This design was run with a modified .lib file in place of the original IHP SG13G2 PDK's. Gate delays, capacitances and power were changed (see the excerpt below), so these are not the results of the original IHP SG13G2. The PDK's .lef, .gds and wire RC files are unchanged.

## src/rtl/mem_port_arbiter_if.sv

```systemverilog
// Request/response bundle for one side of the 128-bit line-memory port.
// The master modport drives a request; the slave modport accepts it and answers.
interface mem_port_arbiter_if #(
  parameter int ADDR_W = 32,
  parameter int DATA_W = 128,
  parameter int STRB_W = DATA_W / 8
);
  logic              req;
  logic              we;
  logic [ADDR_W-1:0] addr;
  logic [DATA_W-1:0] wdata;
  logic [STRB_W-1:0] wstrb;
  logic              gnt;
  logic              rvalid;
  logic [DATA_W-1:0] rdata;

  modport master (
    output req, we, addr, wdata, wstrb,
    input  gnt, rvalid, rdata
  );

  modport slave (
    input  req, we, addr, wdata, wstrb,
    output gnt, rvalid, rdata
  );
endinterface

```

## src/rtl/mem_port_arbiter.sv

```systemverilog
// Shares one line-memory port between the I-cache (m0) and D-cache (m1) refill masters.
// Define MEM_ARB_RR_EN for round-robin arbitration; otherwise m1 has fixed priority.
module mem_port_arbiter #(
  parameter int ADDR_W = 32,
  parameter int DATA_W = 128,
  parameter int STRB_W = DATA_W / 8
) (
  input  logic               clk_i,
  input  logic               rst_ni,
  mem_port_arbiter_if.slave  m0,
  mem_port_arbiter_if.slave  m1,
  mem_port_arbiter_if.master mem,
  output logic               busy_o,
  output logic               owner_o
);

  typedef enum logic [1:0] {IDLE, REQ, RESP} state_t;

  state_t            state;
  logic              req_q;
  logic              we_q;
  logic [ADDR_W-1:0] addr_q;
  logic [DATA_W-1:0] wdata_q;
  logic [STRB_W-1:0] wstrb_q;
  logic              owner_q;
  logic              winner;
  logic              gnt_now;
  logic              rsp_now;

`ifdef MEM_ARB_RR_EN
  logic last_q;

  // On a conflict the master not served last wins; a lone requester always wins.
  always_comb begin
    winner = m1.req;
    if (m0.req && m1.req) winner = ~last_q;
  end
`else
  always_comb begin
    winner = m1.req;
  end
`endif

  always_ff @(posedge clk_i) begin
    if (!rst_ni) begin
      state   <= IDLE;
      req_q   <= 1'b0;
      we_q    <= 1'b0;
      addr_q  <= '0;
      wdata_q <= '0;
      wstrb_q <= '0;
      owner_q <= 1'b0;
`ifdef MEM_ARB_RR_EN
      last_q  <= 1'b1;
`endif
    end else begin
      case (state)
        IDLE: begin
          if (m0.req || m1.req) begin
            state   <= REQ;
            req_q   <= 1'b1;
            owner_q <= winner;
            we_q    <= winner ? m1.we    : m0.we;
            addr_q  <= winner ? m1.addr  : m0.addr;
            wdata_q <= winner ? m1.wdata : m0.wdata;
            wstrb_q <= winner ? m1.wstrb : m0.wstrb;
`ifdef MEM_ARB_RR_EN
            last_q  <= winner;
`endif
          end
        end
        REQ: begin
          if (mem.gnt) begin
            req_q <= 1'b0;
            state <= mem.rvalid ? IDLE : RESP;
          end
        end
        RESP: begin
          if (mem.rvalid) state <= IDLE;
        end
        default: begin
          state <= IDLE;
          req_q <= 1'b0;
        end
      endcase
    end
  end

  // Grant and response are passed through in the cycle memory signals them,
  // and suppressed while reset is asserted so an abandoned transfer never answers.
  assign gnt_now = rst_ni && (state == REQ) && mem.gnt;
  assign rsp_now = rst_ni && mem.rvalid && (((state == REQ) && mem.gnt) || (state == RESP));

  assign m0.gnt    = gnt_now && !owner_q;
  assign m1.gnt    = gnt_now &&  owner_q;
  assign m0.rvalid = rsp_now && !owner_q;
  assign m1.rvalid = rsp_now &&  owner_q;
  assign m0.rdata  = mem.rdata;
  assign m1.rdata  = mem.rdata;

  assign mem.req   = req_q;
  assign mem.we    = we_q;
  assign mem.addr  = addr_q;
  assign mem.wdata = wdata_q;
  assign mem.wstrb = wstrb_q;

  assign busy_o  = (state != IDLE);
  assign owner_o = owner_q;

endmodule
```

## src/flat_wrapper.sv

```systemverilog
// flat-port wrapper written by rule: the top's interface ports become plain ports
module mem_port_arbiter_flat 
#(
  parameter int ADDR_W = 32,
  parameter int DATA_W = 128,
  parameter int STRB_W = DATA_W / 8
)
  (clk_i, rst_ni, busy_o, owner_o, m0_req, m0_we, m0_addr, m0_wdata, m0_wstrb, m0_gnt, m0_rvalid, m0_rdata, m1_req, m1_we, m1_addr, m1_wdata, m1_wstrb, m1_gnt, m1_rvalid, m1_rdata, mem_req, mem_we, mem_addr, mem_wdata, mem_wstrb, mem_gnt, mem_rvalid, mem_rdata);
  mem_port_arbiter_if #(.ADDR_W(ADDR_W), .DATA_W(DATA_W), .STRB_W(STRB_W)) m0_i ();
  mem_port_arbiter_if #(.ADDR_W(ADDR_W), .DATA_W(DATA_W), .STRB_W(STRB_W)) m1_i ();
  mem_port_arbiter_if #(.ADDR_W(ADDR_W), .DATA_W(DATA_W), .STRB_W(STRB_W)) mem_i ();
  input  logic clk_i;
  input  logic rst_ni;
  output logic busy_o;
  output logic owner_o;
  input wire logic [$bits(m0_i.req)-1:0] m0_req;
  input wire logic [$bits(m0_i.we)-1:0] m0_we;
  input wire logic [$bits(m0_i.addr)-1:0] m0_addr;
  input wire logic [$bits(m0_i.wdata)-1:0] m0_wdata;
  input wire logic [$bits(m0_i.wstrb)-1:0] m0_wstrb;
  output wire logic [$bits(m0_i.gnt)-1:0] m0_gnt;
  output wire logic [$bits(m0_i.rvalid)-1:0] m0_rvalid;
  output wire logic [$bits(m0_i.rdata)-1:0] m0_rdata;
  input wire logic [$bits(m1_i.req)-1:0] m1_req;
  input wire logic [$bits(m1_i.we)-1:0] m1_we;
  input wire logic [$bits(m1_i.addr)-1:0] m1_addr;
  input wire logic [$bits(m1_i.wdata)-1:0] m1_wdata;
  input wire logic [$bits(m1_i.wstrb)-1:0] m1_wstrb;
  output wire logic [$bits(m1_i.gnt)-1:0] m1_gnt;
  output wire logic [$bits(m1_i.rvalid)-1:0] m1_rvalid;
  output wire logic [$bits(m1_i.rdata)-1:0] m1_rdata;
  output wire logic [$bits(mem_i.req)-1:0] mem_req;
  output wire logic [$bits(mem_i.we)-1:0] mem_we;
  output wire logic [$bits(mem_i.addr)-1:0] mem_addr;
  output wire logic [$bits(mem_i.wdata)-1:0] mem_wdata;
  output wire logic [$bits(mem_i.wstrb)-1:0] mem_wstrb;
  input wire logic [$bits(mem_i.gnt)-1:0] mem_gnt;
  input wire logic [$bits(mem_i.rvalid)-1:0] mem_rvalid;
  input wire logic [$bits(mem_i.rdata)-1:0] mem_rdata;
  assign m0_i.req = m0_req;
  assign m0_i.we = m0_we;
  assign m0_i.addr = m0_addr;
  assign m0_i.wdata = m0_wdata;
  assign m0_i.wstrb = m0_wstrb;
  assign m0_gnt = m0_i.gnt;
  assign m0_rvalid = m0_i.rvalid;
  assign m0_rdata = m0_i.rdata;
  assign m1_i.req = m1_req;
  assign m1_i.we = m1_we;
  assign m1_i.addr = m1_addr;
  assign m1_i.wdata = m1_wdata;
  assign m1_i.wstrb = m1_wstrb;
  assign m1_gnt = m1_i.gnt;
  assign m1_rvalid = m1_i.rvalid;
  assign m1_rdata = m1_i.rdata;
  assign mem_req = mem_i.req;
  assign mem_we = mem_i.we;
  assign mem_addr = mem_i.addr;
  assign mem_wdata = mem_i.wdata;
  assign mem_wstrb = mem_i.wstrb;
  assign mem_i.gnt = mem_gnt;
  assign mem_i.rvalid = mem_rvalid;
  assign mem_i.rdata = mem_rdata;
  mem_port_arbiter #(.ADDR_W(ADDR_W), .DATA_W(DATA_W), .STRB_W(STRB_W)) u_core (.clk_i(clk_i), .rst_ni(rst_ni), .m0(m0_i), .m1(m1_i), .mem(mem_i), .busy_o(busy_o), .owner_o(owner_o));
endmodule
```

## config.mk

```make
export PLATFORM = ihp-sg13g2
export DESIGN_NAME = mem_port_arbiter_flat
export DESIGN_NICKNAME = d
export VERILOG_FILES = /design/src/rtl/mem_port_arbiter_if.sv /design/src/rtl/mem_port_arbiter.sv /design/src/flat_wrapper.sv
export SDC_FILE = /design/constraint.sdc
export NUM_CORES = 1
export LEC_CHECK = 0
export BUFFER_PORTS_ARGS = -buffer_cell sg13g2_buf_4
export CAP_MARGIN = 20
export CORE_AREA = 18 18 300 303
export DETAILED_ROUTE_END_ITERATION = 6
export DIE_AREA = 0 0 318 321
export LIB_FILES = /design/modified/sg13g2_stdcell_typ_1p20V_25C.lib
export SETUP_SLACK_MARGIN = 0.2
export SLEW_MARGIN = 20
export SYNTH_ARGS = -nofsm -noshare
export SYNTH_HDL_FRONTEND = slang
export SYNTH_SLANG_ARGS = --single-unit
```

## constraint.sdc

```tcl
create_clock -name clk_i -period 1.3 [get_ports clk_i]
set_input_delay 0.195 -clock clk_i [delete_from_list [all_inputs] [get_ports clk_i]]
set_output_delay 0.195 -clock clk_i [all_outputs]
set_load 0.005 [all_outputs]
```

## ihp-sg13g2_excerpts/config.mk

```make
# Some lines of ihp-sg13g2/config.mk
# A value set with ?= is a default, which the design's own settings replace.
export DONT_USE_CELLS += \
sg13g2_lgcp_1 \
sg13g2_sighold \
sg13g2_slgcp_1 \
sg13g2_dfrbp_2
export MIN_ROUTING_LAYER    ?= Metal2
export MAX_ROUTING_LAYER    ?= Metal5
```

## ihp-sg13g2_excerpts/tech.lef

```lef
# Some lines of ihp-sg13g2/lef/sg13g2_tech.lef
LAYER Metal1
  TYPE ROUTING ;
  DIRECTION HORIZONTAL ;
  PITCH 0.42 ;
  WIDTH 0.16 ;
END Metal1
LAYER Metal2
  TYPE ROUTING ;
  DIRECTION VERTICAL ;
  PITCH 0.48 ;
  WIDTH 0.20 ;
END Metal2
LAYER Metal3
  TYPE ROUTING ;
  DIRECTION HORIZONTAL ;
  PITCH 0.42 ;
  WIDTH 0.20 ;
END Metal3
LAYER Metal4
  TYPE ROUTING ;
  DIRECTION VERTICAL ;
  PITCH 0.48 ;
  WIDTH 0.20 ;
END Metal4
LAYER Metal5
  TYPE ROUTING ;
  DIRECTION HORIZONTAL ;
  PITCH 0.42 ;
  WIDTH 0.20 ;
END Metal5
# Some lines of ihp-sg13g2/lef/sg13g2_stdcell.lef
SITE CoreSite
  CLASS CORE ;
  SIZE 0.48 BY 3.78 ;
END CoreSite
```

## ihp-sg13g2_excerpts/setRC.tcl

```tcl
# Some lines of ihp-sg13g2/setRC.tcl
# kohm/um and pF/um, for estimates until the routed wires are extracted.
set_layer_rc -layer Metal2 -resistance 2.53519E-03 -capacitance 1.69121E-04
set_layer_rc -layer Metal3 -resistance 1.54329E-03 -capacitance 1.82832E-04
set_layer_rc -layer Metal4 -resistance 6.31424E-04 -capacitance 1.66454E-04
set_layer_rc -layer Metal5 -resistance 6.84051E-04 -capacitance 8.57431E-05
set_wire_rc -signal -resistance 2.07259E-03 -capacitance 1.73072E-04
set_wire_rc -clock -resistance 2.48603E-03 -capacitance 1.44812E-04
```

## ihp-sg13g2_excerpts/modified/cells.lib

```liberty
/* modified .lib (not the original values) */
/* An excerpt, not the whole library; the values are the modified ones that the flow read. Cells:
   for some kinds of gate, the type with the most total area after synthesis of run 1. It also
   covers part of the worst setup path after synthesis of run 1. Delay tables are given for some
   arcs of that path, cut to the rows and columns near its slews and loads. Of an arc's conditions,
   only those that set its delay on the path are kept. The other tables are samples, cut to their
   first index points. Everything else is left out. */
/* /design/modified/sg13g2_stdcell_typ_1p20V_25C.lib (modified) */
library (sg13g2_stdcell_typ_1p20V_25C) {
  delay_model : table_lookup;
  capacitive_load_unit (1,pf);
  leakage_power_unit : "1pW";
  time_unit : "1ns";
  voltage_unit : "1V";
  input_threshold_pct_fall : 50;
  input_threshold_pct_rise : 50;
  nom_voltage : 1.2;
  output_threshold_pct_fall : 50;
  output_threshold_pct_rise : 50;
  slew_lower_threshold_pct_fall : 20;
  slew_lower_threshold_pct_rise : 20;
  slew_upper_threshold_pct_fall : 80;
  slew_upper_threshold_pct_rise : 80;
  power_lut_template (POWER_7x7ds1) {
    variable_1 : input_transition_time;
    variable_2 : total_output_net_capacitance;
  }
  lu_table_template (TIMING_DELAY_7x7ds1) {
    variable_1 : input_net_transition;
    variable_2 : total_output_net_capacitance;
  }
  power_lut_template (passive_POWER_7x1ds1) {
    variable_1 : input_transition_time;
  }
  cell (sg13g2_a21oi_1) {
    area : 9.072;
    cell_leakage_power : 156.833;
    pin (Y) {
      direction : "output";
      function : "!((A1*A2)+B1)";
      max_capacitance : 0.3;
      timing () {
        related_pin : "A1";
        timing_sense : negative_unate;
        timing_type : combinational;
        cell_rise (TIMING_DELAY_7x7ds1) {
          index_1 ("0.0186, 0.0966");
          index_2 ("0.001, 0.0234, 0.039");
          values ( \
            "0.0511321, 0.194786, 0.292922", \
            "0.0791861, 0.230167, 0.328765" \
          );
        }
      }
    }
    pin (A1) {
      direction : "input";
      capacitance : 0.0030742;
    }
    pin (A2) {
      direction : "input";
      capacitance : 0.00311048;
    }
    pin (B1) {
      direction : "input";
      capacitance : 0.00293586;
    }
  }
  cell (sg13g2_and2_1) {
    area : 9.072;
    cell_leakage_power : 115.592;
    pin (X) {
      direction : "output";
      function : "(A*B)";
      max_capacitance : 0.3;
      timing () {
        related_pin : "A";
        timing_sense : positive_unate;
        timing_type : combinational;
        cell_rise (TIMING_DELAY_7x7ds1) {
          index_1 ("0.0186, 0.0966, 0.174");
          index_2 ("0.001, 0.0234, 0.039");
          values ( \
            "0.0430934, 0.0878033, 0.11621", \
            "0.0640167, 0.109359, 0.137717", \
            "0.0777472, 0.123627, 0.152131" \
          );
        }
      }
    }
    pin (A) {
      direction : "input";
      capacitance : 0.0020849;
    }
    pin (B) {
      direction : "input";
      capacitance : 0.00207962;
    }
  }
  cell (sg13g2_buf_1) {
    area : 7.2576;
    cell_leakage_power : 158.856;
    pin (X) {
      direction : "output";
      function : "A";
      max_capacitance : 0.3;
    }
    pin (A) {
      direction : "input";
      capacitance : 0.00183335;
    }
  }
  cell (sg13g2_buf_4) {
    area : 14.5152;
    pin (X) {
      direction : "output";
      function : "A";
      max_capacitance : 1.2;
      timing () {
        related_pin : "A";
        timing_sense : positive_unate;
        timing_type : combinational;
        cell_rise (TIMING_DELAY_7x7ds1) {
          index_1 ("0.0186, 0.0966, 0.174");
          index_2 ("0.001, 0.0936");
          values ( \
            "0.0687368, 0.142078", \
            "0.109185, 0.183673", \
            "0.137807, 0.214694" \
          );
        }
      }
    }
    pin (A) {
      direction : "input";
      capacitance : 0.00299874;
    }
  }
  cell (sg13g2_buf_8) {
    area : 23.5872;
    pin (X) {
      direction : "output";
      function : "A";
      max_capacitance : 2.4;
      timing () {
        related_pin : "A";
        timing_sense : positive_unate;
        timing_type : combinational;
        cell_rise (TIMING_DELAY_7x7ds1) {
          index_1 ("0.0186, 0.0966");
          index_2 ("0.001, 0.1872, 0.312");
          values ( \
            "0.0541943, 0.12485, 0.167401", \
            "0.0908681, 0.162664, 0.205071" \
          );
        }
      }
    }
    pin (A) {
      direction : "input";
      capacitance : 0.00693828;
    }
  }
  cell (sg13g2_dfrbpq_1) {
    area : 48.9888;
    cell_leakage_power : 883.193;
    pin (Q) {
      direction : "output";
      function : "IQ";
      max_capacitance : 0.3;
      timing () {
        related_pin : "CLK";
        timing_sense : non_unate;
        timing_type : rising_edge;
        cell_rise (TIMING_DELAY_7x7ds1) {
          index_1 ("0.0186, 0.0966");
          index_2 ("0.001, 0.0234, 0.039");
          values ( \
            "0.10004, 0.141796, 0.169518", \
            "0.124085, 0.166209, 0.194006" \
          );
        }
      }
    }
    pin (CLK) {
      direction : "input";
      capacitance : 0.00246502;
      internal_power () {
        rise_power (passive_POWER_7x1ds1) {
          index_1 ("0.0186, 0.0966");
          values ( \
            "0.0124829, 0.0120464" \
          );
        }
      }
    }
    pin (D) {
      direction : "input";
      capacitance : 0.00126346;
    }
    pin (RESET_B) {
      direction : "input";
      capacitance : 0.00452713;
    }
    ff (IQ,IQN) {
      clear : "RESET_B'";
      clocked_on : "CLK";
      next_state : "D";
    }
  }
  cell (sg13g2_inv_1) {
    area : 5.4432;
    cell_leakage_power : 64.2633;
    pin (Y) {
      direction : "output";
      function : "!(A)";
      max_capacitance : 0.3;
      timing () {
        related_pin : "A";
        timing_sense : negative_unate;
        timing_type : combinational;
        cell_rise (TIMING_DELAY_7x7ds1) {
          index_1 ("0.0186, 0.0966, 0.174");
          index_2 ("0.001, 0.0234, 0.039");
          values ( \
            "0.013984, 0.0577299, 0.0871332", \
            "0.0270867, 0.0866177, 0.117193", \
            "0.0336323, 0.1095, 0.143641" \
          );
        }
      }
    }
    pin (A) {
      direction : "input";
      capacitance : 0.00252336;
    }
  }
  cell (sg13g2_mux2_1) {
    area : 18.144;
    cell_leakage_power : 298.07;
    pin (X) {
      direction : "output";
      function : "(!S*A0)+(S*A1)";
      max_capacitance : 0.3;
      timing () {
        related_pin : "S";
        timing_sense : negative_unate;
        timing_type : combinational;
        when : "(A0 * !A1)";
        cell_fall (TIMING_DELAY_7x7ds1) {
          index_1 ("0.0186, 0.0966, 0.174");
          index_2 ("0.001, 0.0234");
          values ( \
            "0.110886, 0.163747", \
            "0.137594, 0.190398", \
            "0.154613, 0.207322" \
          );
        }
      }
      internal_power () {
        related_pin : "S";
        rise_power (POWER_7x7ds1) {
          index_1 ("0.0186, 0.0966, 0.174");
          index_2 ("0.001, 0.0234, 0.039");
          values ( \
            "0.00853216, 0.00888993, 0.00891578", \
            "0.0084463, 0.00878593, 0.00884082", \
            "0.00841698, 0.00869005, 0.00874795" \
          );
        }
      }
    }
    pin (A0) {
      direction : "input";
      capacitance : 0.00222444;
    }
    pin (A1) {
      direction : "input";
      capacitance : 0.00230769;
    }
    pin (S) {
      direction : "input";
      capacitance : 0.00404025;
    }
  }
  cell (sg13g2_nand2_1) {
    area : 7.2576;
    cell_leakage_power : 64.184;
    pin (Y) {
      direction : "output";
      function : "!(A*B)";
      max_capacitance : 0.3;
      timing () {
        related_pin : "A";
        timing_sense : negative_unate;
        timing_type : combinational;
        cell_rise (TIMING_DELAY_7x7ds1) {
          index_1 ("0.0186, 0.0966, 0.174");
          index_2 ("0.001, 0.0234, 0.039");
          values ( \
            "0.0254442, 0.0972835, 0.145708", \
            "0.0489503, 0.145055, 0.195206", \
            "0.0606808, 0.182905, 0.239046" \
          );
        }
      }
    }
    pin (A) {
      direction : "input";
      capacitance : 0.00285707;
    }
    pin (B) {
      direction : "input";
      capacitance : 0.00294834;
    }
  }
  cell (sg13g2_nor3_1) {
    area : 9.072;
    pin (Y) {
      direction : "output";
      function : "!(A+B+C)";
      max_capacitance : 0.3;
      timing () {
        related_pin : "C";
        timing_sense : negative_unate;
        timing_type : combinational;
        cell_fall (TIMING_DELAY_7x7ds1) {
          index_1 ("0.0186, 0.0966, 0.174");
          index_2 ("0.001, 0.0234, 0.039");
          values ( \
            "0.02458, 0.0755062, 0.109707", \
            "0.0488461, 0.123026, 0.160347", \
            "0.0616046, 0.158401, 0.202233" \
          );
        }
      }
    }
    pin (A) {
      direction : "input";
      capacitance : 0.00355296;
    }
    pin (B) {
      direction : "input";
      capacitance : 0.00356627;
    }
    pin (C) {
      direction : "input";
      capacitance : 0.00342054;
    }
  }
  cell (sg13g2_nor3_2) {
    area : 16.3296;
    cell_leakage_power : 315.707;
    pin (Y) {
      direction : "output";
      function : "!(A+B+C)";
      max_capacitance : 0.6;
      internal_power () {
        related_pin : "C";
        rise_power (POWER_7x7ds1) {
          index_1 ("0.0186, 0.0966, 0.174");
          index_2 ("0.001, 0.0468");
          values ( \
            "0.00583892, 0.0066209", \
            "0.00566044, 0.00616797", \
            "0.00593172, 0.00598213" \
          );
        }
      }
    }
    pin (A) {
      direction : "input";
      capacitance : 0.00679643;
    }
    pin (B) {
      direction : "input";
      capacitance : 0.00678712;
    }
    pin (C) {
      direction : "input";
      capacitance : 0.00657478;
    }
  }
  cell (sg13g2_o21ai_1) {
    area : 9.072;
    cell_leakage_power : 182.362;
    pin (Y) {
      direction : "output";
      function : "!((A1+A2)*B1)";
      max_capacitance : 0.3;
      timing () {
        related_pin : "A1";
        timing_sense : negative_unate;
        timing_type : combinational;
        cell_rise (TIMING_DELAY_7x7ds1) {
          index_1 ("0.0186, 0.0966, 0.174");
          index_2 ("0.001, 0.0234, 0.039");
          values ( \
            "0.0641678, 0.214682, 0.317745", \
            "0.0915344, 0.245791, 0.349125", \
            "0.109329, 0.272414, 0.376127" \
          );
        }
      }
    }
    pin (A1) {
      direction : "input";
      capacitance : 0.00296696;
    }
    pin (A2) {
      direction : "input";
      capacitance : 0.00293973;
    }
    pin (B1) {
      direction : "input";
      capacitance : 0.00282447;
    }
  }
  cell (sg13g2_or2_1) {
    area : 9.072;
    cell_leakage_power : 199.917;
    pin (X) {
      direction : "output";
      function : "(A+B)";
      max_capacitance : 0.3;
      timing () {
        related_pin : "A";
        timing_sense : positive_unate;
        timing_type : combinational;
        cell_rise (TIMING_DELAY_7x7ds1) {
          index_1 ("0.0186, 0.0966");
          index_2 ("0.001, 0.0234");
          values ( \
            "0.037202, 0.0807451", \
            "0.0617301, 0.105618" \
          );
        }
      }
    }
    pin (A) {
      direction : "input";
      capacitance : 0.00237;
    }
    pin (B) {
      direction : "input";
      capacitance : 0.00220524;
    }
  }
  cell (sg13g2_tiehi) {
    area : 7.2576;
    cell_leakage_power : 54.0015;
    pin (L_HI) {
      direction : "output";
      function : "1";
    }
  }
}
```

Results with the modified .lib:
# == Word level (Yosys, flattened, before mapping) ==
# Index checks and enable logic that the tools add are counted.
# classes
reduce_logical,17
mux,12
n_eq_ne,5
n_bitwise,1
# op_table
operator,count
$mux 128,1
$mux 32,1
$mux 16,1
$logic_and 1x1->1,9
$mux 2,4
$pmux 2 s3,1
$reduce_and 3->1,2
$ne 2x2->1 const B,2
$mux 1,3
$pmux 1 s3,1
$eq 2x1->1 const B,1
$eq 2x2->1 const B,1
$logic_not 2->1,1
$logic_or 1x1->1,2
$ne 2x1->1 const B,1
$reduce_and 2->1,1
$reduce_bool 2->1,1
$logic_not 1->1,1
$not 1->1,1
# totals
output_inout_bits,440
register_bits,181
wordCells,42

# == Depth between registers and ports, before layout ==
# Gate-level depths: netlist of run 1.
# depth
ltp_word,5
mapped_depth,9
mapped_depth_nobuf,4

# == Least setup slack after synthesis of run 1 ==
# No wires, ideal clock.
# synth_timing
path_type,input-to-reg
start,in m1_req
end,"reg u_core.wdata_q[86], in the netlist u_core.mem.wdata[86]"
path_slack_ps,488
n_path_buf,4
arrival_time_ps,729
path_stages,7
cell_sequence,buf_8 buf_8 buf_8 buf_4 mux2_1 nor3_2 nor3_1
# synth_between
elab_chain_cells,2
word_cells_on_any_way,3
classes_between,mux (1); reduce/logical (2)
# synth_rtl
element,line,text
start: declaration,flat_wrapper.sv:24,input wire logic [$bits(m1_i.req)-1:0] m1_req;
$logic_or 1x1->1,mem_port_arbiter.sv:59,if (m0.req || m1.req) begin
$reduce_and 2->1 (no source line),n/a,
end signal: assignment,mem_port_arbiter.sv:65,wdata_q <= winner ? m1.wdata : m0.wdata;
end: declaration,mem_port_arbiter.sv:23,logic [DATA_W-1:0] wdata_q;
# Parallel ways exist; a longest one is shown, timed or not.
# A chain may end at the register's enable or synchronous reset.

# == Worst setup path in the final report of run 1 ==
# layout_timing
start,reg u_core.state[1]
end,out m1_rvalid
# layout_between
elab_chain_cells,5
word_cells_on_any_way,6
classes_between,eq/ne (2); reduce/logical (4)
# layout_rtl
element,line,text
start: declaration,mem_port_arbiter.sv:19,state_t state;
start signal: assignment,mem_port_arbiter.sv:75,state <= mem.rvalid ? IDLE : RESP;
$eq 2x1->1,mem_port_arbiter.sv:92,assign rsp_now = rst_ni && mem.rvalid && (((state == REQ) && mem.gnt) || (state == RESP));
$logic_and 1x1->1,mem_port_arbiter.sv:92,
$logic_or 1x1->1 (*),mem_port_arbiter.sv:92,
$logic_and 1x1->1 (*),mem_port_arbiter.sv:92,
$logic_and 1x1->1 (*),mem_port_arbiter.sv:97,assign m1.rvalid = rsp_now && owner_q;
end: declaration,flat_wrapper.sv:30,output wire logic [$bits(m1_i.rvalid)-1:0] m1_rvalid;
# Every way passes the cells marked *; elsewhere a longest branch is shown, timed or not.

# == The excerpt's cells in the synthesized netlist of run 1 ==
# synth_cell_usage
lib_cell,count,area_um2
dfrbpq_1,181,8867.0
mux2_1,177,3211.5
nor3_2,130,2122.8
nor3_1,229,2077.5
buf_1,275,1995.8
a21oi_1,180,1633.0
buf_8,26,613.3
buf_4,33,479.0
nand2_1,4,29.0
o21ai_1,2,18.1
inv_1,2,10.9
and2_1,1,9.1
or2_1,1,9.1
tiehi,1,7.3
types not in the excerpt (7),52,912.6
all cells,1294,21996.0

# == Cell delays on the worst setup path before layout of run 1 ==
# No wires, ideal clock.
# synth_launch
path_type,input-to-reg
port_arrival_ns,0.1950
# synth_arcs
lib_cell,arc,edges,in_slew_ns,fanout,load_cap_pF,arc_delay_ns,t_out_ns
buf_8,A->X,rise->rise,0.0000,4,0.0184,0.0520,0.2470
buf_8,A->X,rise->rise,0.0212,8,0.0222,0.0634,0.3105
buf_8,A->X,rise->rise,0.0239,10,0.0389,0.0711,0.3816
buf_4,A->X,rise->rise,0.0319,10,0.0408,0.1072,0.4888
mux2_1,S->X,rise->fall,0.0555,1,0.0064,0.1362,0.6250
nor3_2,C->Y,fall->rise,0.0354,1,0.0035,0.0646,0.6896
nor3_1,C->Y,rise->fall,0.0650,1,0.0013,0.0398,0.7294
# synth_capture
arrival_time_ns,0.7294
required_time_ns,1.2176
path_slack_ns,0.4882

Results with the modified .lib:
==> reports/qor.csv, run 1 <==
stage,metric,value,unit
power,VDD IR-drop max,7.87,mV
global_route,GRT Overall Usage,0.0831,
floorplanning,DIE AREA,0.102,mm²
timing,"Slew Viols, Final",0,
route,Post-Route WL,66800,µm
flow_run,max cap viols,0,
timing,Rel. slew slack,0.896,
route,Pre-antenna DRT Iters,4,
route,Metal4 WL post-DR,816,µm
cts,"Clk Latency, worst-skew pair",0.27,ns
yosys,mux share of post-synthesis cell area,0.146,
worst_setup_path,Reg2Reg Setup Slack,0.29,ns
floorplanning,Ports,928,
yosys,"Seq/Total Area, Yosys",0.403,
yosys,yosys warns,1,
yosys,Cells after Synth,1294,
floorplanning,die extent in x,318,µm
global_route,GRT busiest layer,Metal2,
worst_setup_path,startpoint types,flop,
timing,Finish-stage setup viols,0,
yosys,Syn Area/Cell,17.0,µm²
placement,Placed Cells,1881,
finish,Post-Layout Cell Count,1948,
yosys,Synth Cell Area,0.0220,mm²
placement,GP Congestion,0.618,
worst_setup_path,R2R cell count,7,
placement,Final HPWL DP,56700,µm
placement,buffers added on ports,543,
finish,share of layout cells above drive strength 1,0.438,
cts,clock sinks,181,
timing,min Tclk post-route,1.04,ns
cts,clk slew on worst S/H paths,0.02,ns
worst_setup_path,crit end category,output pin,
route,Starting DRT DRC Count,600,
timing,"Hold Violations, Final",0,
global_route,gr ovfl total,0,
worst_hold_path,Hold Path End,u_core.state[1],
global_route,largest net degree at the start of global routing,17,
global_route,Metal2 usage,0.184,
yosys,Yosys reg bits,181,
worst_hold_path,Hold Path Depth,2,
route,Via density,5.52,
floorplanning,well tap count,0,
yosys,simple-gate area share of the yosys netlist,0.196,
worst_setup_path,R2R Path Start,u_core.state[1],
cts,Root Buffer,buf_16,
yosys,compound-cell area share of the yosys netlist,0.0751,
timing,Tcrit/Tclk final,0.804,
worst_setup_path,crit path kind,reg2out,
timing,max-fanout violation count,1,
timing,Least-Margin Pin Slew,0.262,ns
power,power density over cell area,594,mW/mm²
worst_hold_path,Worst Hold Launch,mem_rvalid,
cts,cts bufs inserted,49,
worst_setup_path,Critical Path AT,0.85,ns
route,WL Metal3,33000,µm
cts,CTS Hold Buffers Added,0,
power,Leakage Power,3.34,µW
timing,Max Freq,0.957,GHz
finish,# diodes,0,
global_route,first-pass GRT wire length,95200,µm
timing,setup_tns,0,ns
cts,Max clock buf depth,3,
cts,CTS tree,built,
worst_setup_path,worst-path maximum fanout,5,
cts,CTS H-tree depth,5,
timing,WHS,0.0599,ns
finish,fin util,0.397,
yosys,synth unique cells,21,
global_route,vias in the first global route,11900,
worst_hold_path,Hold Crit Class,in2reg,
outcome,failing checks,fanout limit,
timing,Clock Skews,0.00585,ns
floorplanning,Initial Util,0.275,
floorplanning,Die Y,321,µm
route,total vias in the final route,10800,
route,wire length on Metal2,33000,µm
yosys,largest family of logic cells by synthesized area,simple AND/OR/NAND/NOR gates,
floorplanning,Core Box Area,0.0799,mm²
outcome,status,"finished, violations left",
finish,synthesis-to-layout area growth,44.2,%
route,DRC viols,0,
yosys,post-synthesis xor/xnor area fraction,0,
global_route,Metal4 usage,0.00299,
route,Routed WL per cell,34.3,µm
timing,RSZ-0062 raised after global routing,yes,
floorplanning,# rows,75,
finish,fillers,4908,
global_route,initial antenna violation count,0,
global_route,GR Util Metal3,0.149,
worst_setup_path,Worst Path Required,1.11,ns
finish,fin nets,2427,
worst_setup_path,Reg2Reg Capture Point,u_core.mem.wdata[61],
route,Post-DRT Antenna Nets,0,
[final cells by class]
type | instances | area [µm²] | share of cell area
clock buffer | 49 | 2220 | 0.0701
clock inverter | 11 | 59.9 | 0.00189
inverter | 3 | 21.8 | 0.000686
multi-input combinational | 730 | 9210 | 0.290
sequential | 181 | 8870 | 0.280
tie | 181 | 1310 | 0.0414
timing repair buffer | 793 | 10000 | 0.316
[sequential cells by signal, summed over array words and instances, names as in the netlist]
name,count
u_core.mem.req,1
u_core.mem.we,1
u_core.mem.addr,32
u_core.state,2
u_core.mem.wstrb,16
u_core.mem.wdata,128
u_core.owner_o,1
[cell usage after synthesis]
cell type / n / area share
a21oi_1: 180 / 0.074
and2_1: 1 / 0.00041
buf_1: 275 / 0.091
buf_16: 12 / 0.025
buf_2: 33 / 0.014
buf_4: 33 / 0.022
buf_8: 26 / 0.028
dfrbpq_1: 181 / 0.40
inv_1: 2 / 0.00049
inv_2: 1 / 0.00033
mux2_1: 177 / 0.15
nand2_1: 4 / 0.0013
nand2b_1: 2 / 0.00082
nand3b_1: 1 / 0.00058
nor2_2: 2 / 0.00099
nor2b_1: 1 / 0.00041
nor3_1: 229 / 0.094
nor3_2: 130 / 0.097
o21ai_1: 2 / 0.00082
or2_1: 1 / 0.00041
tiehi: 1 / 0.00033
[cells in the final DEF (no fill, tap or decap), types with 4 or more instances in the layout]
master / Yosys / layout
a21oi_1: 180 / 180
buf_1: 275 / 129
buf_16: 12 / 51
buf_2: 33 / 113
buf_4: 33 / 548
dfrbpq_1: 181 / 179
inv_1: 2 / 13
mux2_1: 177 / 177
nand2_1: 4 / 4
nor3_1: 229 / 224
nor3_2: 130 / 135
tiehi: 1 / 181
[worst max-delay path, stage by stage (launching register included)]
cell      delay (ns)
dfrbpq_2        0.12
nand3b_1        0.14
and2_2          0.09
nor3_2          0.11
buf_4           0.12
[worst max path at each step]
stage                          startpoint               endpoint  slack (ns)  cells after the start
after CTS                 u_core.state[0]    u_core.mem.wstrb[1]        0.14                      7
after detailed placement           m1_req   u_core.mem.wdata[95]        0.02                      8
after floorplan                    m1_req   u_core.mem.wdata[86]        0.49                      7
after global placement             m1_req  u_core.mem.wdata[120]         0.1                      7
final                     u_core.state[1]              m1_rvalid        0.26                      4
after global routing      u_core.state[1]              m1_rvalid        0.18                      4
[stage by stage]
stage / worst slack, ns / area (µm²) / total power, µW
2_1_floorplan: 0.488 / 23300 / 11400
3_3_place_gp: 0.0984 / 29200 / 12600
3_5_place_dp: 0.0159 / 29200 / 12700
4_1_cts: 0.136 / 31500 / 19000
5_1_grt: 0.184 / 31700 / 19600
6_report: 0.255 / 31700 / 18900
[power breakdown]
group	switching (µW)	internal (µW)
sequential	216	9350
combinational	1510	1600
clock	1950	4230
[per-layer routing]
| metal | part of all wire | vias up |
|---|---|---|
| Metal2 | 0.49 | 5076 |
| Metal4 | 0.012 | 0 |
| Metal1 | - | 5549 |
| Metal3 | 0.49 | 136 |
| Metal5 | 0 | - |
[timing repair]
| item | 4_1_cts | 5_1_grt |
|---|---|---|
| pin swaps | 2 | 4 |
| endpoints found under the setup margin | 4 | 151 |
| gates resized for setup | 11 | 42 |
| setup buffers | 4 | 3 |
[logic make-up (layout without fill, tap and decap cells)]
group / count (synthesis) / in the layout
other: 1 / 181
muxes: 177 / 177
AOI/OAI and AO/OA: 182 / 182
buffers and inverters: 382 / 856
and+or+nand+nor: 371 / 371
DFF: 181 / 181
(Power assumes the default switching activity.)
==> inputs of run 2 (changes only) <==
clock period = 1 ns   (was 1.3 ns; I/O delays follow)
Results with the modified .lib:
==> run 2 against run 1 <==
- the flow finishes with violations (fanout limit, setup timing)
- sequential power increased by 31%
- die area is the same
- final cell count increased by 4.4%
- global-route usage grew 0.68 points
- first-iteration DRC count is 27% lower
- non-clock buffer count up 86
- worst setup slack worse by 0.30 ns
- worst hold slack gained 0.056 ns
- power rose by 40%
- critical endpoint is now m0_gnt
==> reports/qor.csv, run 2 (same netlist as run 1, synthesis figures left out) <==
stage,metric,value,unit
outcome,status,"finished, violations left",
outcome,failing checks,"fanout limit, setup timing",
floorplanning,Initial Util,0.275,
worst_setup_path,"Cell Chain, Critical Path","buf_8, nand3b_1, buf_2, nor3_2, buf_4",
placement,Final HPWL DP,58500,µm
floorplanning,well tap count,0,
worst_hold_path,Hold Crit Class,in2reg,
timing,max-fanout violation count,1,
worst_setup_path,R2R cell count,12,
timing,min Tclk post-route,1.04,ns
finish,"leading cell type in the layout, fill and taps excluded",buf_4,
power,power density over cell area,703,mW/mm²
global_route,GRT Overall Usage,0.0899,
cts,clk slew on worst S/H paths,0.02,ns
route,Pre-antenna DRT Iters,4,
floorplanning,Die Y,321,µm
timing,final setup margin,-0.0427,ns
finish,"commonest cells after routing, fill and taps aside","buf_4, nor3_2, tiehi",
timing,WHS,0.116,ns
cts,CTS tree,built,
route,Via density,5.49,
finish,synthesis-to-layout area growth,70.5,%
route,DRC viols,0,
cts,Max clock buf depth,3,
floorplanning,DIE AREA,0.102,mm²
route,Post-DRT Antenna Nets,0,
timing,"Hold Violations, Final",0,
worst_hold_path,Worst Hold Launch,mem_gnt,
worst_setup_path,startpoint types,flop,
placement,GP Congestion,0.616,
worst_setup_path,Critical Path AT,0.89,ns
power,VDD IR-drop max,23.0,mV
cts,"Clk Latency, worst-skew pair",0.27,ns
route,Post-Route WL,72000,µm
timing,Finish-stage setup viols,20,
route,Starting DRT DRC Count,437,
worst_setup_path,crit path kind,reg2out,
timing,"Slew Viols, Final",0,
finish,fillers,4437,
global_route,vias in the first global route,12300,
route,total vias in the final route,11200,
timing,Tcrit/Tclk final,1.04,
floorplanning,Ports,928,
route,Routed WL per cell,35.4,µm
timing,Max Freq,0.959,GHz
global_route,gr ovfl total,0,
finish,Post-Layout Cell Count,2034,
cts,CTS H-tree depth,5,
worst_setup_path,worst-path maximum fanout,2,
finish,share of layout cells above drive strength 1,0.611,
timing,Clock Skews,0.00467,ns
floorplanning,# rows,75,
global_route,initial antenna violation count,0,
cts,clock sinks,181,
global_route,largest net degree at the start of global routing,17,
worst_setup_path,crit end category,output pin,
cts,Root Buffer,buf_16,
flow_run,max cap viols,0,
timing,RSZ-0062 raised after global routing,yes,
finish,fin nets,2513,
worst_setup_path,Reg2Reg Setup Slack,-0.03,ns
worst_setup_path,Worst path slowest cell,dfrbpq_2,
timing,Least-Margin Pin Slew,0.258,ns
worst_hold_path,Hold Path Depth,3,
placement,buffers added on ports,543,
power,Leakage Power,3.23,µW
floorplanning,die extent in x,318,µm
worst_setup_path,Worst Path Required,0.85,ns
global_route,first-pass GRT wire length,103000,µm
floorplanning,Core Box Area,0.0799,mm²
finish,number of flip-flops in the largest register,128,
worst_setup_path,crit-path max cell delay,0.12,ns
cts,cts bufs inserted,49,
timing,Rel. slew slack,0.897,
worst_setup_path,R2R Path Start,u_core.state[1],
placement,Placed Cells,1935,
finish,# diodes,0,
worst_setup_path,worst setup path startpoint,u_core.state[1],
## run 2: cell count changes in the layout (fill, tap and decap cells not counted), moves of 2 or more
cell and delta:
nand2_1 -2, nor3_2 +157, nor3_1 -157, buf_4 -4
buf_16 +77, buf_1 -9, a21oi_2 +135, nand2_2 +2
buf_8 +22, a21oi_1 -135
## run 2: metal layers
| metal | wire (µm) | global-route usage |
|---|---|---|
| Metal5 | 12 | 0 |
| Metal3 | 33300 | 0.152 |
| Metal4 | 1290 | 0.00497 |
| Metal2 | 37400 | 0.209 |
## run 2: cell type report
| cell class | instances | area [µm²] | share of cell area |
|---|---|---|---|
| timing repair buffer | 879 | 13900 | 0.371 |
| tie | 181 | 1310 | 0.0350 |
| clock inverter | 11 | 59.9 | 0.00160 |
| multi-input combinational | 730 | 11100 | 0.296 |
| sequential | 181 | 8870 | 0.237 |
| inverter | 3 | 21.8 | 0.000581 |
| clock buffer | 49 | 2220 | 0.0593 |
## run 2: worst max-delay path: cells and delay by family, from the launching register on
| kind | cells | cell delay [ns] |
|---|---|---|
| buffers and inverters | 3 | 0.29 |
| flip-flops | 1 | 0.12 |
| AND/OR/NAND/NOR | 2 | 0.21 |
## run 2: timing repair
item	CTS	global route
resized for setup	522	72
pin swaps	250	57
setup buffers	37	1
hold buffers	1	0
endpoints found under the setup margin	185	185
gates cloned	0	0
endpoints found under the hold margin	1	0
## run 2: worst paths after layout
kind,to
setup / recovery,m0_gnt
hold / removal,u_core.state[0]
setup reg to reg,u_core.mem.wdata[30]
hold reg to reg,u_core.mem.wdata[104]
## run 2: report_power, final
group	internal (µW)	switching, µW	total [µW]
combinational	3280	2560	5840
clock	5500	2540	8040
sequential	12200	353	12500
total	20900	5450	26400
## run 2: metrics by stage
stage | setup TNS, ns | total power, µW | util | setup WS [ns] | area, µm²
after floorplan | 0 | 14800 | - | 0.200 | 23300
after global placement | -6.57 | 16500 | 0.371 | -0.110 | 29600
after detailed placement | -9.33 | 16600 | 0.371 | -0.131 | 29700
after CTS | -0.247 | 26300 | 0.463 | -0.0683 | 37000
after global routing | -5.86 | 27300 | 0.470 | -0.128 | 37500
final | -0.310 | 26400 | 0.470 | -0.0427 | 37500
==> inputs of run 3 (changes only) <==
ABC_AREA = 1   (was unset)
CORE_AREA = 18 18 302 305   (was 18 18 300 303)
DIE_AREA = 0 0 320 323   (was 0 0 318 321)
Results with the modified .lib:
==> run 3 against run 2 <==
- the flow still finishes with violations (fanout limit, setup timing)
- routed wire length shrank 8.4%
- clock-buffer cell count is the same
- final area shrank 7.6%
- clock skew grew 0.0054 ns
- register-to-register slack gained 0.13 ns
- synthesized cell count shrank 1.5%
- worst hold slack lost 0.030 ns
- worst setup slack lost 0.086 ns
- final cell count grew 1.7%
- critical path type unchanged
- highest routed layer unchanged
==> reports/qor.csv, run 3 <==
stage,metric,value,unit
outcome,status,"finished, violations left",
outcome,failing checks,"fanout limit, setup timing",
timing,Max Freq,0.886,GHz
yosys,Synth top area share,0.441,
route,total vias in the final route,10900,
floorplanning,die extent in x,320,µm
cts,"Clk Latency, worst-skew pair",0.28,ns
route,WL Metal3,28500,µm
cts,Max clock buf depth,3,
power,power density over cell area,747,mW/mm²
yosys,Syn Area/Cell,15.8,µm²
route,Post-Route WL,66000,µm
floorplanning,Ports,928,
floorplanning,Die Y,323,µm
route,DRC viols,0,
finish,"leading cell type in the layout, fill and taps excluded",buf_4,
timing,WHS,0.0864,ns
timing,Clock Skews,0.0100,ns
cts,cts bufs inserted,49,
timing,Finish-stage setup viols,4,
route,wire length on Metal2,36100,µm
placement,GP Congestion,0.579,
finish,fillers,4672,
global_route,gr ovfl total,0,
route,Metal4 WL post-DR,1330,µm
yosys,Yosys reg bits,181,
floorplanning,Core Box Area,0.0804,mm²
floorplanning,Initial Util,0.250,
yosys,ranking of synthesized cells by area,"dfrbpq_1, a21oi_2, buf_1",
finish,"commonest cells after routing, fill and taps aside","buf_4, buf_1, a21oi_1",
floorplanning,well tap count,0,
power,VDD IR-drop max,20.2,mV
global_route,GRT Overall Usage,0.0817,
yosys,"Seq/Total Area, Yosys",0.441,
finish,# diodes,0,
route,Post-DRT Antenna Nets,0,
placement,buffers added on ports,543,
global_route,vias in the first global route,11300,
finish,share of layout cells above drive strength 1,0.462,
floorplanning,# rows,75,
worst_setup_path,crit end category,output pin,
worst_setup_path,worst-path maximum fanout,3,
route,Via density,5.27,
cts,clock sinks,181,
yosys,Cells after Synth,1275,
cts,Root Buffer,buf_16,
timing,RSZ-0062 raised after global routing,yes,
worst_hold_path,Worst Hold Launch,m1_wdata[102],
worst_hold_path,Hold Crit Class,in2reg,
floorplanning,DIE AREA,0.103,mm²
timing,min Tclk post-route,1.13,ns
timing,Tcrit/Tclk final,1.13,
placement,dpl ws,-0.316,ns
yosys,synth unique cells,22,
global_route,largest net degree at the start of global routing,17,
worst_setup_path,crit path kind,reg2out,
yosys,synth cell count leaders,"buf_1, a21oi_1, dfrbpq_1",
placement,Final HPWL DP,54700,µm
route,Starting DRT DRC Count,525,
cts,CTS H-tree depth,5,
worst_setup_path,Critical Path AT,0.98,ns
finish,synthesis-to-layout area growth,72.2,%
worst_setup_path,R2R Path Start,u_core.state[1],
worst_setup_path,Worst Path Required,0.85,ns
finish,number of flip-flops in the largest register,128,
worst_setup_path,startpoint types,flop,
yosys,Synth Cell Area,0.0201,mm²
yosys,Synth Flop Type,dfrbpq_1,
route,Pre-antenna DRT Iters,4,
timing,final setup margin,-0.129,ns
global_route,initial antenna violation count,0,
flow_run,max cap viols,0,
yosys,yosys warns,1,
yosys,most common cell in the netlist,buf_1,
cts,CTS tree,built,
timing,max-fanout violation count,1,
timing,"Hold Violations, Final",0,
power,Leakage Power,3.40,µW
finish,fin nets,2548,
timing,Rel. slew slack,0.919,
route,Routed WL per cell,31.9,µm
global_route,first-pass GRT wire length,92400,µm
timing,"Slew Viols, Final",0,
yosys,"area leader, netlist",dfrbpq_1,
worst_setup_path,worst setup path startpoint,u_core.state[1],
cts,clk slew on worst S/H paths,0.02,ns
timing,Least-Margin Pin Slew,0.203,ns
==> run 3: cell type report <==
class / count / area, µm² / area share
inverters: 5 / 39.9 / 0.00115
repair buffers: 910 / 14500 / 0.419
clock inverters: 11 / 59.9 / 0.00173
tie cells: 181 / 1310 / 0.0379
flip-flops and latches: 181 / 8890 / 0.257
multi-input cells: 732 / 7600 / 0.220
clock buffers: 49 / 2220 / 0.0642
==> run 3: worst paths after layout <==
kind	slack, ns	endpoint	depth (start not counted)
max	-0.13	m0_rvalid	7
min	0.09	u_core.mem.wdata[102]	3
max reg2reg	0.10	u_core.mem.wdata[80]	9
min reg2reg	0.24	u_core.mem.req	3
==> run 3: kinds of logic (layout without fill, tap and decap cells) <==
logic type      Yosys count  in the layout  share of synthesized area
compound gates          535            535                      0.287
buf+inv                 361            975                      0.183
flops                   181            181                      0.441
other cells               1            181                   0.000361
simple gates            197            197                     0.0888
==> run 3: critical path, cell delays in order, from the launching register on <==
cell and delay (ns):
dfrbpq_2 0.12, buf_8 0.07, nor2_2 0.05, nand3_1 0.10, o21ai_1 0.07, nand2_2 0.13
nor2_2 0.08, buf_8 0.08
==> run 3: per-layer routing <==
layer,share of wire,up-vias,GRT usage
Metal1,-,5632,-
Metal4,0.020,4,0.00258
Metal3,0.43,207,0.128
Metal2,0.55,5051,0.205
Metal5,0.00024,-,0
==> run 3: metrics by stage <==
step | std cells | total power [µW] | setup TNS [ns] | utilization | area (µm²)
CTS | 2030 | 25700 | -0.717 | 0.419 | 33700
finish | 2069 | 25900 | -0.453 | 0.431 | 34600
detailed placement | 1880 | 16200 | -19.12 | 0.343 | 27500
floorplan | 1455 | 14600 | 0 | - | 21400
global placement | 1878 | 16100 | -14.26 | 0.342 | 27500
global route | 2069 | 26900 | -1.05 | 0.431 | 34600
==> run 3: timing repair <==
action | 4_1_cts | 5_1_grt
hold buffers | 1 | 7
hold endpoints to repair | 1 | 7
pin swaps | 77 | 75
setup buffers | 89 | 32
gates resized for setup | 278 | 59
setup endpoints to repair | 184 | 200
==> run 3: power by group <==
| group | switching (µW) | internal [µW] |
|---|---|---|
| clock | 2530 | 5500 |
| sequential | 307 | 12200 |
| combinational | 2130 | 3200 |
